--- src/rtl/io_conditioner_pkg.sv ---
// Shared defaults and sizing helper for the io_conditioner input-conditioning block.
package io_conditioner_pkg;

    localparam int DEF_SYNC_STAGES   = 2;
    localparam int DEF_FILTER_CYCLES = 16;
    localparam int DEF_RESET_HOLD    = 16;

    // Counter width for a count range of n states, never narrower than one bit.
    function automatic int cnt_w(input int n);
        return (n < 2) ? 1 : $clog2(n);
    endfunction

endpackage

--- src/rtl/io_cond_channel.sv ---
// One conditioned input: metastability synchronizer, persistence glitch filter
// and registered rise/fall pulses on the filtered level.
module io_cond_channel
    import io_conditioner_pkg::*;
#(
    parameter int   SYNC_STAGES   = DEF_SYNC_STAGES,
    parameter int   FILTER_CYCLES = DEF_FILTER_CYCLES,
    parameter logic INIT          = 1'b1
) (
    input  logic clk,
    input  logic reset,
    input  logic din,
    output logic dout,
    output logic rise,
    output logic fall
);

    localparam int            CW        = cnt_w(FILTER_CYCLES);
    localparam logic [CW-1:0] CNT_LAST  = CW'((FILTER_CYCLES > 1) ? FILTER_CYCLES - 1 : 0);
    localparam bit            NO_FILTER = (FILTER_CYCLES <= 1);

    logic [SYNC_STAGES-1:0] sync_p0;
    logic                   s_p0;
    logic                   differ_p0;
    logic                   load_p0;
    logic [CW-1:0]          cnt_p1;
    logic                   level_p1;
    logic                   rise_p1;
    logic                   fall_p1;

    // Stage 0: synchronizer chain, oldest sample at the top bit
    always_ff @(posedge clk) begin
        if (reset) begin
            sync_p0 <= {SYNC_STAGES{INIT}};
        end else begin
            sync_p0 <= {sync_p0[SYNC_STAGES-2:0], din};
        end
    end

    assign s_p0 = sync_p0[SYNC_STAGES-1];

    always_comb begin
        differ_p0 = (s_p0 != level_p1);
        load_p0   = differ_p0 && (NO_FILTER || (cnt_p1 == CNT_LAST));
    end

    // Stage 1: filtered level and its edge pulses update on the same edge
    always_ff @(posedge clk) begin
        if (reset) begin
            cnt_p1   <= '0;
            level_p1 <= INIT;
            rise_p1  <= 1'b0;
            fall_p1  <= 1'b0;
        end else begin
            rise_p1 <= load_p0 & s_p0;
            fall_p1 <= load_p0 & ~s_p0;
            if (load_p0) begin
                level_p1 <= s_p0;
                cnt_p1   <= '0;
            end else if (differ_p0) begin
                cnt_p1   <= cnt_p1 + CW'(1);
            end else begin
                cnt_p1   <= '0;
            end
        end
    end

    assign dout = level_p1;
    assign rise = rise_p1;
    assign fall = fall_p1;

endmodule

--- src/rtl/io_conditioner.sv ---
// Conditions N asynchronous inputs into clean levels and edge pulses, and
// stretches the incoming reset into a longer reset for downstream logic.
module io_conditioner
    import io_conditioner_pkg::*;
#(
    parameter int           N             = 2,
    parameter int           SYNC_STAGES   = DEF_SYNC_STAGES,
    parameter int           FILTER_CYCLES = DEF_FILTER_CYCLES,
    parameter logic [N-1:0] INIT          = '1,
    parameter int           RESET_HOLD    = DEF_RESET_HOLD
) (
    input  logic         clk,
    input  logic         reset,
    input  logic [N-1:0] din,
    output logic [N-1:0] dout,
    output logic [N-1:0] rise,
    output logic [N-1:0] fall,
    output logic         reset_out
);

    localparam int            HW      = cnt_w(RESET_HOLD + 1);
    localparam logic [HW-1:0] HOLD_LD = HW'(RESET_HOLD);

    logic [HW-1:0] hold_p0;
    logic          hold_out_p1;

    for (genvar i = 0; i < N; i++) begin : g_ch
        io_cond_channel #(
            .SYNC_STAGES  (SYNC_STAGES),
            .FILTER_CYCLES(FILTER_CYCLES),
            .INIT         (INIT[i])
        ) u_ch (
            .clk  (clk),
            .reset(reset),
            .din  (din[i]),
            .dout (dout[i]),
            .rise (rise[i]),
            .fall (fall[i])
        );
    end

    // Stage 0/1: hold counter reloads while reset is high, drains after release
    always_ff @(posedge clk) begin
        if (reset) begin
            hold_p0     <= HOLD_LD;
            hold_out_p1 <= 1'b1;
        end else begin
            hold_out_p1 <= (hold_p0 != '0);
            if (hold_p0 != '0) begin
                hold_p0 <= hold_p0 - HW'(1);
            end
        end
    end

    // The OR keeps reset_out high from the very first cycle reset is asserted.
    assign reset_out = reset | hold_out_p1;

endmodule

--- config.mk ---
export PLATFORM = ihp-sg13g2
export DESIGN_NAME = io_conditioner
export DESIGN_NICKNAME = d
export VERILOG_FILES = /design/src/rtl/io_conditioner_pkg.sv /design/src/rtl/io_cond_channel.sv /design/src/rtl/io_conditioner.sv
export SDC_FILE = /design/constraint.sdc
export NUM_CORES = 1
export LEC_CHECK = 0
export BUFFER_PORTS_ARGS = -buffer_cell sg13g2_buf_2
export CORE_AREA = 20 20 94 97
export CTS_BUF_LIST = sg13g2_buf_4
export CTS_CLUSTER_SIZE = 5
export DETAILED_ROUTE_END_ITERATION = 6
export DIE_AREA = 0 0 114 117
export HOLD_SLACK_MARGIN = 0.12
export PLACE_DENSITY = 0.56
export SYNTH_ARGS = -nofsm -noshare
export SYNTH_HDL_FRONTEND = slang
export SYNTH_SLANG_ARGS = --single-unit
--- constraint.sdc ---
create_clock -name clk -period 0.81 [get_ports clk]
set_input_delay 0.243 -clock clk [delete_from_list [all_inputs] [get_ports clk]]
set_output_delay 0.243 -clock clk [all_outputs]
set_load 0.01 [all_outputs]
==> flow_metrics.env, run 1 <==
export IMPL_area_growth_pct=17.5
export IMPL_row_count=19
export IMPL_powerDensity_mw_per_mm2=1170
export IMPL_tapCellCount=0
export IMPL_root_buffer="buf_4"
export IMPL_min_period_ns=0.790
export IMPL_numCtsBuffers=5
export IMPL_seq_area_frac_synth=0.644
export IMPL_drt_pass1_iter_count=4
export IMPL_finalSetupViolCount=0
export IMPL_clkLatencyLatePin_ns=0.19
export IMPL_syn_mean_instance_area_um2=19.6
export IMPL_die_w_um=114
export IMPL_overflow=0
export IMPL_fin_ws_ns=0.0205
export IMPL_fin_crit_sh=0.975
export IMPL_hold_ws_ns=0.222
export IMPL_min_to="g_ch[0].u_ch.sync_p0[0]$_SDFF_PP1_"
export IMPL_nNetsFinal=135
export IMPL_wl_um=2350
export IMPL_wl_metal3_um=987
export IMPL_hpwl_um=1840
export IMPL_routed_via_density=5.13
export IMPL_die_area_mm2=0.0133
export IMPL_numPlacedInstances=123
export IMPL_min_from="din[0]"
export IMPL_worst_path_max_fanout=1
export IMPL_wl_per_cell_um=18.2
export IMPL_grt_first_pass_wirelength_um=3780
export IMPL_nFillCells=334
export IMPL_fin_util=0.407
export IMPL_remaining_drc_errors=0
export IMPL_place_congestion=0.467
export IMPL_arrival_ns=0.55
export IMPL_io_pins=11
export IMPL_drtAntennaViolNets=0
export IMPL_final_common_cell="tiehi"
export IMPL_rsz0062_at_grt="yes"
export IMPL_drv_fanout=0
export IMPL_cp_cell_sequence="or2_1 -> buf_2"
export IMPL_syn_area_mm2=0.00183
export IMPL_worst_setup_path_start_kind="flip-flop"
export IMPL_status="finished clean"
export IMPL_r2r_slack_ns=0.07
export IMPL_path_class="flip-flop to output port"
export IMPL_final_cell_mix="tiehi (24), dfrbpq_1 (22), nor2_1 (11), buf_2 (11), xor2_1 (6)"
export IMPL_coreArea_mm2=0.00527
export IMPL_antenna_found_initial=0
export IMPL_hold_violations=0
export IMPL_place_ws_ns=0.0166
export IMPL_start_util=0.346
export IMPL_crit_path_end_kind="output port"
export IMPL_wl_metal4_um=77
export IMPL_critPathBufInv=1
export IMPL_hold_depth=2
export IMPL_slew_headroom=0.920
export IMPL_clkSlewWorstSetupHoldPaths_ns=0.04
export IMPL_skew_ns=0.00146
export IMPL_power_w=0.00251
export IMPL_worstRegToRegCells=2
export IMPL_cap_violations=0
export IMPL_holdCritPathClass="input port to flip-flop"
export IMPL_timing_rr_start="g_ch[1].u_ch.cnt_p1[2]$_SDFF_PP0_"
export IMPL_vias=662
export IMPL_clock_fmax_mhz=1270
export IMPL_clockBufferDepth=2
export IMPL_fin_cells=129
export IMPL_max_stage_delay_ns=0.17
export IMPL_synth_flop_cell="dfrbpq_1"
export IMPL_drive_gt1_frac=0.147
export IMPL_ir_worst_vdd_mv=4.75
export IMPL_io_buffers=10
export IMPL_worst_slew_pin_slew_ns=0.200
export IMPL_holdBufCountCts=0
export IMPL_cts_tree="built"
export IMPL_clkSinkCount=24
export IMPL_grt_pass1_vias=619
export IMPL_htreeDepth=2
export IMPL_track_usage=0.0271
export IMPL_die_h_um=117
export IMPL_metal2_length_um=1290
export IMPL_n_antenna_cell=0
export IMPL_synthCells=93
export IMPL_critical_path_top_delay_family="flip-flops"
export IMPL_first_iter_violations=70
export IMPL_r2r_end="g_ch[1].u_ch.fall$_SDFF_PP0_"
export IMPL_yosysUniqueCellTypes=23
export IMPL_grt_max_degree=9
export IMPL_cellLeakagePower_nw=203
export IMPL_cp_slowest_cell="dfrbpq_1"
export IMPL_synth_seq_cells=24
export IMPL_drv_slew=0
export IMPL_yosysWarnings=1
export IMPL_crit_required_ns=0.57
-- routing by layer --
layer / vias up / share of wire / track usage
Metal1: 373 / - / -
Metal2: 275 / 0.55 / 0.0669
Metal3: 14 / 0.42 / 0.0425
Metal4: 0 / 0.033 / 0.00175
Metal5: - / 0 / 0
-- final cells by class --
class	count	area, um^2	area share
multi-input cells	56	561	0.261
tie cells	24	174	0.0812
inverters	4	21.8	0.0102
flip-flops and latches	24	1180	0.550
clock buffers	5	72.6	0.0338
repair buffers	16	136	0.0635
-- timing repair --
action                                  CTS  global route
endpoints found under the setup margin    0             4
setup buffers                             0             1
gates resized for setup                   0             2
-- state kept, by name, indices dropped and copies added (netlist names) --
name and flops:
hold_out_p1 1, g_ch.u_ch.rise 2, g_ch.u_ch.cnt_p1 8, g_ch.u_ch.dout 2, hold_p0 5, g_ch.u_ch.fall 2, g_ch.u_ch.sync_p0 4
-- where the power goes --
| part | switching (W) | internal [W] |
|---|---|---|
| logic | 0.000105 | 0.000123 |
| clock network | 0.000232 | 0.000227 |
| registers | 0.0000983 | 0.00172 |
-- how the worst max path moves through the flow --
stage / startpoint / end / slack [ns] / cells after the start
6_report: hold_out_p1$_SDFF_PP1_ / reset_out / 0.02 / 2
5_1_grt: hold_out_p1$_SDFF_PP1_ / reset_out / -0.02 / 2
4_1_cts: hold_out_p1$_SDFF_PP1_ / reset_out / 0.002 / 2
3_5_place_dp: reset / g_ch[1].u_ch.cnt_p1[2]$_SDFF_PP0_ / 0.02 / 4
3_3_place_gp: reset / hold_p0[0]$_SDFFE_PP0P_ / 0.04 / 4
2_1_floorplan: reset / reset_out / 0.07 / 2
-- cells by family after synthesis --
kind of cell,after synthesis,share of synthesized area
xor gates and xnor gates,8,0.0636
and+or+nand+nor,40,0.202
AOI/OAI and AO/OA,8,0.0417
DFF,24,0.644
buffers and inverters,12,0.0447
other,1,0.00398
-- synthesized netlist by cell type (3+ instances only) --
| cell type | n | area [um^2] |
|---|---|---|
| dfrbpq_1 | 24 | 1180 |
| nor2_1 | 11 | 79.8 |
| buf_1 | 7 | 50.8 |
| xor2_1 | 6 | 87.1 |
| a21oi_1 | 5 | 45.4 |
| nor4_1 | 5 | 54.4 |
| or2_1 | 5 | 45.4 |
| inv_1 | 4 | 21.8 |
| nand2_1 | 4 | 29.0 |
| nand2b_1 | 3 | 27.2 |
| nor3_1 | 3 | 27.2 |
-- stage by stage --
| stage | TNS, ns | cell area [um^2] |
|---|---|---|
| after global routing | -0.0201 | 2140 |
| after detailed placement | 0 | 2060 |
| after floorplan | 0 | 1990 |
| after CTS | 0 | 2130 |
| final | 0 | 2140 |
| after global placement | 0 | 2060 |
(Power assumes the default switching activity.)
==> run 2, diff against run 1 <==
RECOVER_POWER = 50   (was default)
==> flow_metrics.env, run 2 (synthesis gave the netlist of run 1 again) <==
export IMPL_io_pins=11
export IMPL_final_cell_mix="tiehi (24), dfrbpq_1 (22), nor2_1 (11), buf_2 (8), buf_1 (8)"
export IMPL_die_area_mm2=0.0133
export IMPL_wl_um=2340
export IMPL_drv_slew=0
export IMPL_wl_metal4_um=77
export IMPL_holdCritPathClass="input port to flip-flop"
export IMPL_power_w=0.00251
export IMPL_die_h_um=117
export IMPL_htreeDepth=2
export IMPL_grt_pass1_vias=619
export IMPL_drive_gt1_frac=0.124
export IMPL_wl_metal3_um=986
export IMPL_fin_crit_sh=0.975
export IMPL_arrival_ns=0.55
export IMPL_clockBufferDepth=2
export IMPL_antenna_found_initial=0
export IMPL_setup_tns_ns=0
export IMPL_vias=664
export IMPL_place_ws_ns=0.0166
export IMPL_row_count=19
export IMPL_fin_util=0.406
export IMPL_io_buffers=10
export IMPL_root_buffer="buf_4"
export IMPL_grt_max_degree=9
export IMPL_overflow=0
export IMPL_numCtsBuffers=5
export IMPL_metal2_length_um=1280
export IMPL_nFillCells=334
export IMPL_worst_setup_path_start_kind="flip-flop"
export IMPL_ir_worst_vdd_mv=4.75
export IMPL_clkLatencyLatePin_ns=0.19
export IMPL_worst_path_max_fanout=1
export IMPL_regMostFlops="g_ch.u_ch.cnt_p1"
export IMPL_fin_ws_ns=0.0205
export IMPL_grt_first_pass_wirelength_um=3780
export IMPL_nNetsFinal=135
export IMPL_skew_ns=0.00146
export IMPL_drt_pass1_iter_count=4
export IMPL_status="finished clean"
export IMPL_start_util=0.346
export IMPL_drtAntennaViolNets=0
export IMPL_hold_violations=0
export IMPL_cts_tree="built"
export IMPL_cap_violations=0
export IMPL_reg_largest_list="g_ch.u_ch.cnt_p1: 8 flops, hold_p0: 5 flops, g_ch.u_ch.sync_p0: 4 flops"
export IMPL_final_common_cell="tiehi"
export IMPL_finalSetupViolCount=0
export IMPL_cellLeakagePower_nw=203
export IMPL_slew_headroom=0.920
export IMPL_min_period_ns=0.790
export IMPL_n_antenna_cell=0
export IMPL_worst_slew_pin_slew_ns=0.200
export IMPL_remaining_drc_errors=0
export IMPL_die_w_um=114
export IMPL_area_growth_pct=17.2
export IMPL_track_usage=0.0271
export IMPL_path_class="flip-flop to output port"
export IMPL_routed_via_density=5.15
export IMPL_rsz0062_at_grt="yes"
export IMPL_clkSlewWorstSetupHoldPaths_ns=0.04
export IMPL_largest_reg_flops=8
export IMPL_coreArea_mm2=0.00527
export IMPL_wl_per_cell_um=18.1
export IMPL_first_iter_violations=70
export IMPL_crit_required_ns=0.57
export IMPL_powerDensity_mw_per_mm2=1170
export IMPL_clkSinkCount=24
export IMPL_crit_path_end_kind="output port"
export IMPL_tapCellCount=0
export IMPL_clock_fmax_mhz=1270
export IMPL_place_congestion=0.467
export IMPL_hpwl_um=1840
export IMPL_drv_fanout=0
-- run 2: cell types whose count changed in the layout (fill, tap and decap cells not counted) --
cell   previous run  this run
buf_1             5         8
buf_2            11         8
-- run 2: worst max-delay path, cell delays in order (launching register included) --
cell      delay (ns)
dfrbpq_1        0.17
or2_1           0.10
buf_2           0.09
-- run 2: layer usage --
layer | up-vias | global-route usage | part of all wire
Metal1 | 373 | - | -
Metal5 | - | 0 | 0
Metal3 | 14 | 0.0425 | 0.42
Metal4 | 0 | 0.00175 | 0.033
Metal2 | 277 | 0.0669 | 0.55
-- run 2: through the flow --
step | hold WS, ns | cell area (um^2) | std cells
detailed placement | 0.273 | 2060 | 123
global route | 0.209 | 2140 | 129
global placement | 0.273 | 2060 | 123
floorplan | 0.266 | 1990 | 116
finish | 0.222 | 2140 | 129
CTS | 0.213 | 2130 | 128
-- run 2: path summary, 6_finish.rpt --
path | depth (start not counted) | startpoint | slack [ns] | end
worst min-delay path | 2 | din[0] | 0.22 | g_ch[0].u_ch.sync_p0[0]$_SDFF_PP1_
worst min register to register | 1 | g_ch[1].u_ch.sync_p0[0]$_SDFF_PP1_ | 0.29 | g_ch[1].u_ch.sync_p0[1]$_SDFF_PP1_
worst max register to register | 2 | g_ch[1].u_ch.cnt_p1[2]$_SDFF_PP0_ | 0.07 | g_ch[1].u_ch.fall$_SDFF_PP0_
worst max-delay path | 2 | hold_out_p1$_SDFF_PP1_ | 0.02 | reset_out
-- run 2: power by group --
group	switching, W	total (W)	internal [W]
Clock	0.000232	0.000459	0.000227
Combinational	0.000105	0.000229	0.000123
Sequential	0.0000983	0.00182	0.00172
Total	0.000435	0.00251	0.00207
-- run 2: layout make-up --
type                    instances  area [um^2]  area share
flip-flops and latches         24         1180       0.551
multi-input cells              56          561       0.262
tie cells                      24          174      0.0814
repair buffers                 16          131      0.0611
clock buffers                   5         72.6      0.0339
inverters                       4         21.8      0.0102
-- run 2: repair_timing --
action                                  in CTS  in global routing
endpoints found under the setup margin       0                  4
setup buffers                                0                  1
resized for setup                            0                  2
hold buffers                                 0                  0
==> run 3, diff against run 2 <==
==> constraint.sdc (replaced) <==
create_clock -name clk -period 0.81 [get_ports clk]
set_input_delay 0.081 -clock clk [delete_from_list [all_inputs] [get_ports clk]]
set_output_delay 0.081 -clock clk [all_outputs]
set_load 0.01 [all_outputs]
==> flow_metrics.env, run 3 (synthesis gave the netlist of run 1 again) <==
export IMPL_final_cell_mix="dfrbpq_1 (24), tiehi (24), nor2_1 (11), buf_1 (10), xor2_1 (6)"
export IMPL_status="finished clean"
export IMPL_clkSlewWorstSetupHoldPaths_ns=0.04
export IMPL_powerDensity_mw_per_mm2=1160
export IMPL_multi_input_area_um2=561
export IMPL_place_congestion=0.463
export IMPL_grt_first_pass_wirelength_um=3720
export IMPL_grt_max_degree=9
export IMPL_htreeDepth=2
export IMPL_root_buffer="buf_4"
export IMPL_clkLatencyLatePin_ns=0.19
export IMPL_hpwl_um=1650
export IMPL_area_growth_pct=18.5
export IMPL_regMostFlops="g_ch.u_ch.cnt_p1"
export IMPL_tapCellCount=0
export IMPL_postCtsSetupRepairBufs=0
export IMPL_io_pins=11
export IMPL_crit_start="g_ch[0].u_ch.cnt_p1[1]$_SDFF_PP0_"
export IMPL_finalSetupViolCount=0
export IMPL_skew_ns=0.00102
export IMPL_nFillCells=326
export IMPL_clock_fmax_mhz=1350
export IMPL_die_area_mm2=0.0133
export IMPL_vias=633
export IMPL_ir_worst_vdd_mv=5.06
export IMPL_numPlacedInstances=122
export IMPL_arrival_ns=0.81
export IMPL_fin_crit_sh=0.916
export IMPL_die_h_um=117
export IMPL_start_util=0.346
export IMPL_place_ws_ns=0.0675
export IMPL_numCtsBuffers=5
export IMPL_cap_violations=0
export IMPL_hold_ws_ns=0.141
export IMPL_cts_tree="built"
export IMPL_seq_area_mm2=0.00118
export IMPL_fin_ws_ns=0.0683
export IMPL_worst_setup_path_start_kind="flip-flop"
export IMPL_nNetsFinal=136
export IMPL_io_buffers=10
export IMPL_die_w_um=114
export IMPL_crit_required_ns=0.88
export IMPL_overflow=0
export IMPL_crit_path_end_kind="flip-flop"
export IMPL_largest_reg_flops=8
export IMPL_holdCritPathClass="input port to flip-flop"
export IMPL_antenna_found_initial=0
export IMPL_worst_path_max_fanout=4
export IMPL_reg_largest_list="g_ch.u_ch.cnt_p1: 8 flops, hold_p0: 5 flops, g_ch.u_ch.sync_p0: 4 flops"
export IMPL_wl_um=2150
export IMPL_row_count=19
export IMPL_drtAntennaViolNets=0
export IMPL_wl_per_cell_um=16.5
export IMPL_routed_via_density=4.87
export IMPL_timing_rr_start="g_ch[0].u_ch.cnt_p1[1]$_SDFF_PP0_"
export IMPL_drv_slew=0
export IMPL_cellLeakagePower_nw=203
export IMPL_clkSinkCount=24
export IMPL_rsz0062_at_grt="yes"
export IMPL_clockBufferDepth=2
export IMPL_min_from="reset"
export IMPL_hold_violations=0
export IMPL_remaining_drc_errors=0
export IMPL_worst_slew_pin_slew_ns=0.214
export IMPL_drt_pass1_iter_count=4
export IMPL_grt_pass1_vias=688
export IMPL_min_period_ns=0.742
export IMPL_slew_headroom=0.915
export IMPL_path_class="flip-flop to flip-flop"
export IMPL_n_antenna_cell=0
export IMPL_first_iter_violations=44
export IMPL_coreArea_mm2=0.00527
export IMPL_drive_gt1_frac=0.0769
export IMPL_drv_fanout=0
export IMPL_fin_cells=130
export IMPL_track_usage=0.0263
==> run 3: cell types whose count changed in the layout (fill, tap and decap cells not counted), sizes merged <==
cell and change:
buf -2, dlygate4sd3 +3
==> run 3: what timing repair did <==
item / CTS / global route
hold buffers: 3 / 0
setup endpoints to repair: 0 / 4
hold endpoints to repair: 3 / 0
resized for setup: 0 / 0
==> run 3: cell type report <==
type,count,area share
Tie cell,24,0.0805
Sequential cell,24,0.544
Inverter,4,0.0101
Clock buffer,5,0.0336
Timing Repair Buffer,17,0.0730
Multi-Input combinational cell,56,0.259
==> run 3: path summary, 6_finish.rpt <==
check                                       end  slack (ns)  cells past startpoint
max              g_ch[0].u_ch.dout$_SDFFE_PP1P_        0.07                      3
min              g_ch[0].u_ch.dout$_SDFFE_PP1P_        0.14                      3
max reg2reg      g_ch[0].u_ch.dout$_SDFFE_PP1P_        0.07                      3
min reg2reg  g_ch[1].u_ch.sync_p0[1]$_SDFF_PP1_        0.29                      1
==> run 3: power breakdown <==
group | total [W] | internal (W) | switching [W]
registers | 0.00182 | 0.00172 | 0.0000923
clock network | 0.000465 | 0.000227 | 0.000238
logic | 0.000221 | 0.000131 | 0.0000905
==> run 3: critical path, stage by stage (launching register included) <==
cell,delay [ns]
dfrbpq_1,0.22
nand4_1,0.22
nor3_1,0.13
a21oi_1,0.05
==> run 3: per-stage QoR <==
step	utilization	setup TNS [ns]	instance area [um^2]	total power (W)
3_3_place_gp	0.389	0	2050	0.00204
5_1_grt	0.410	-0.00417	2160	0.00262
4_1_cts	0.412	0	2180	0.00252
2_1_floorplan	-	0	1990	0.00199
3_5_place_dp	0.389	0	2050	0.00205
6_report	0.410	0	2160	0.00250
==> run 3: metal layers <==
layer | up-vias | wire (um) | GRT usage
Metal3 | 6 | 969 | 0.0441
Metal4 | 0 | 17 | 0
Metal1 | 372 | - | -
Metal2 | 255 | 1160 | 0.0627
Metal5 | - | 0 | 0
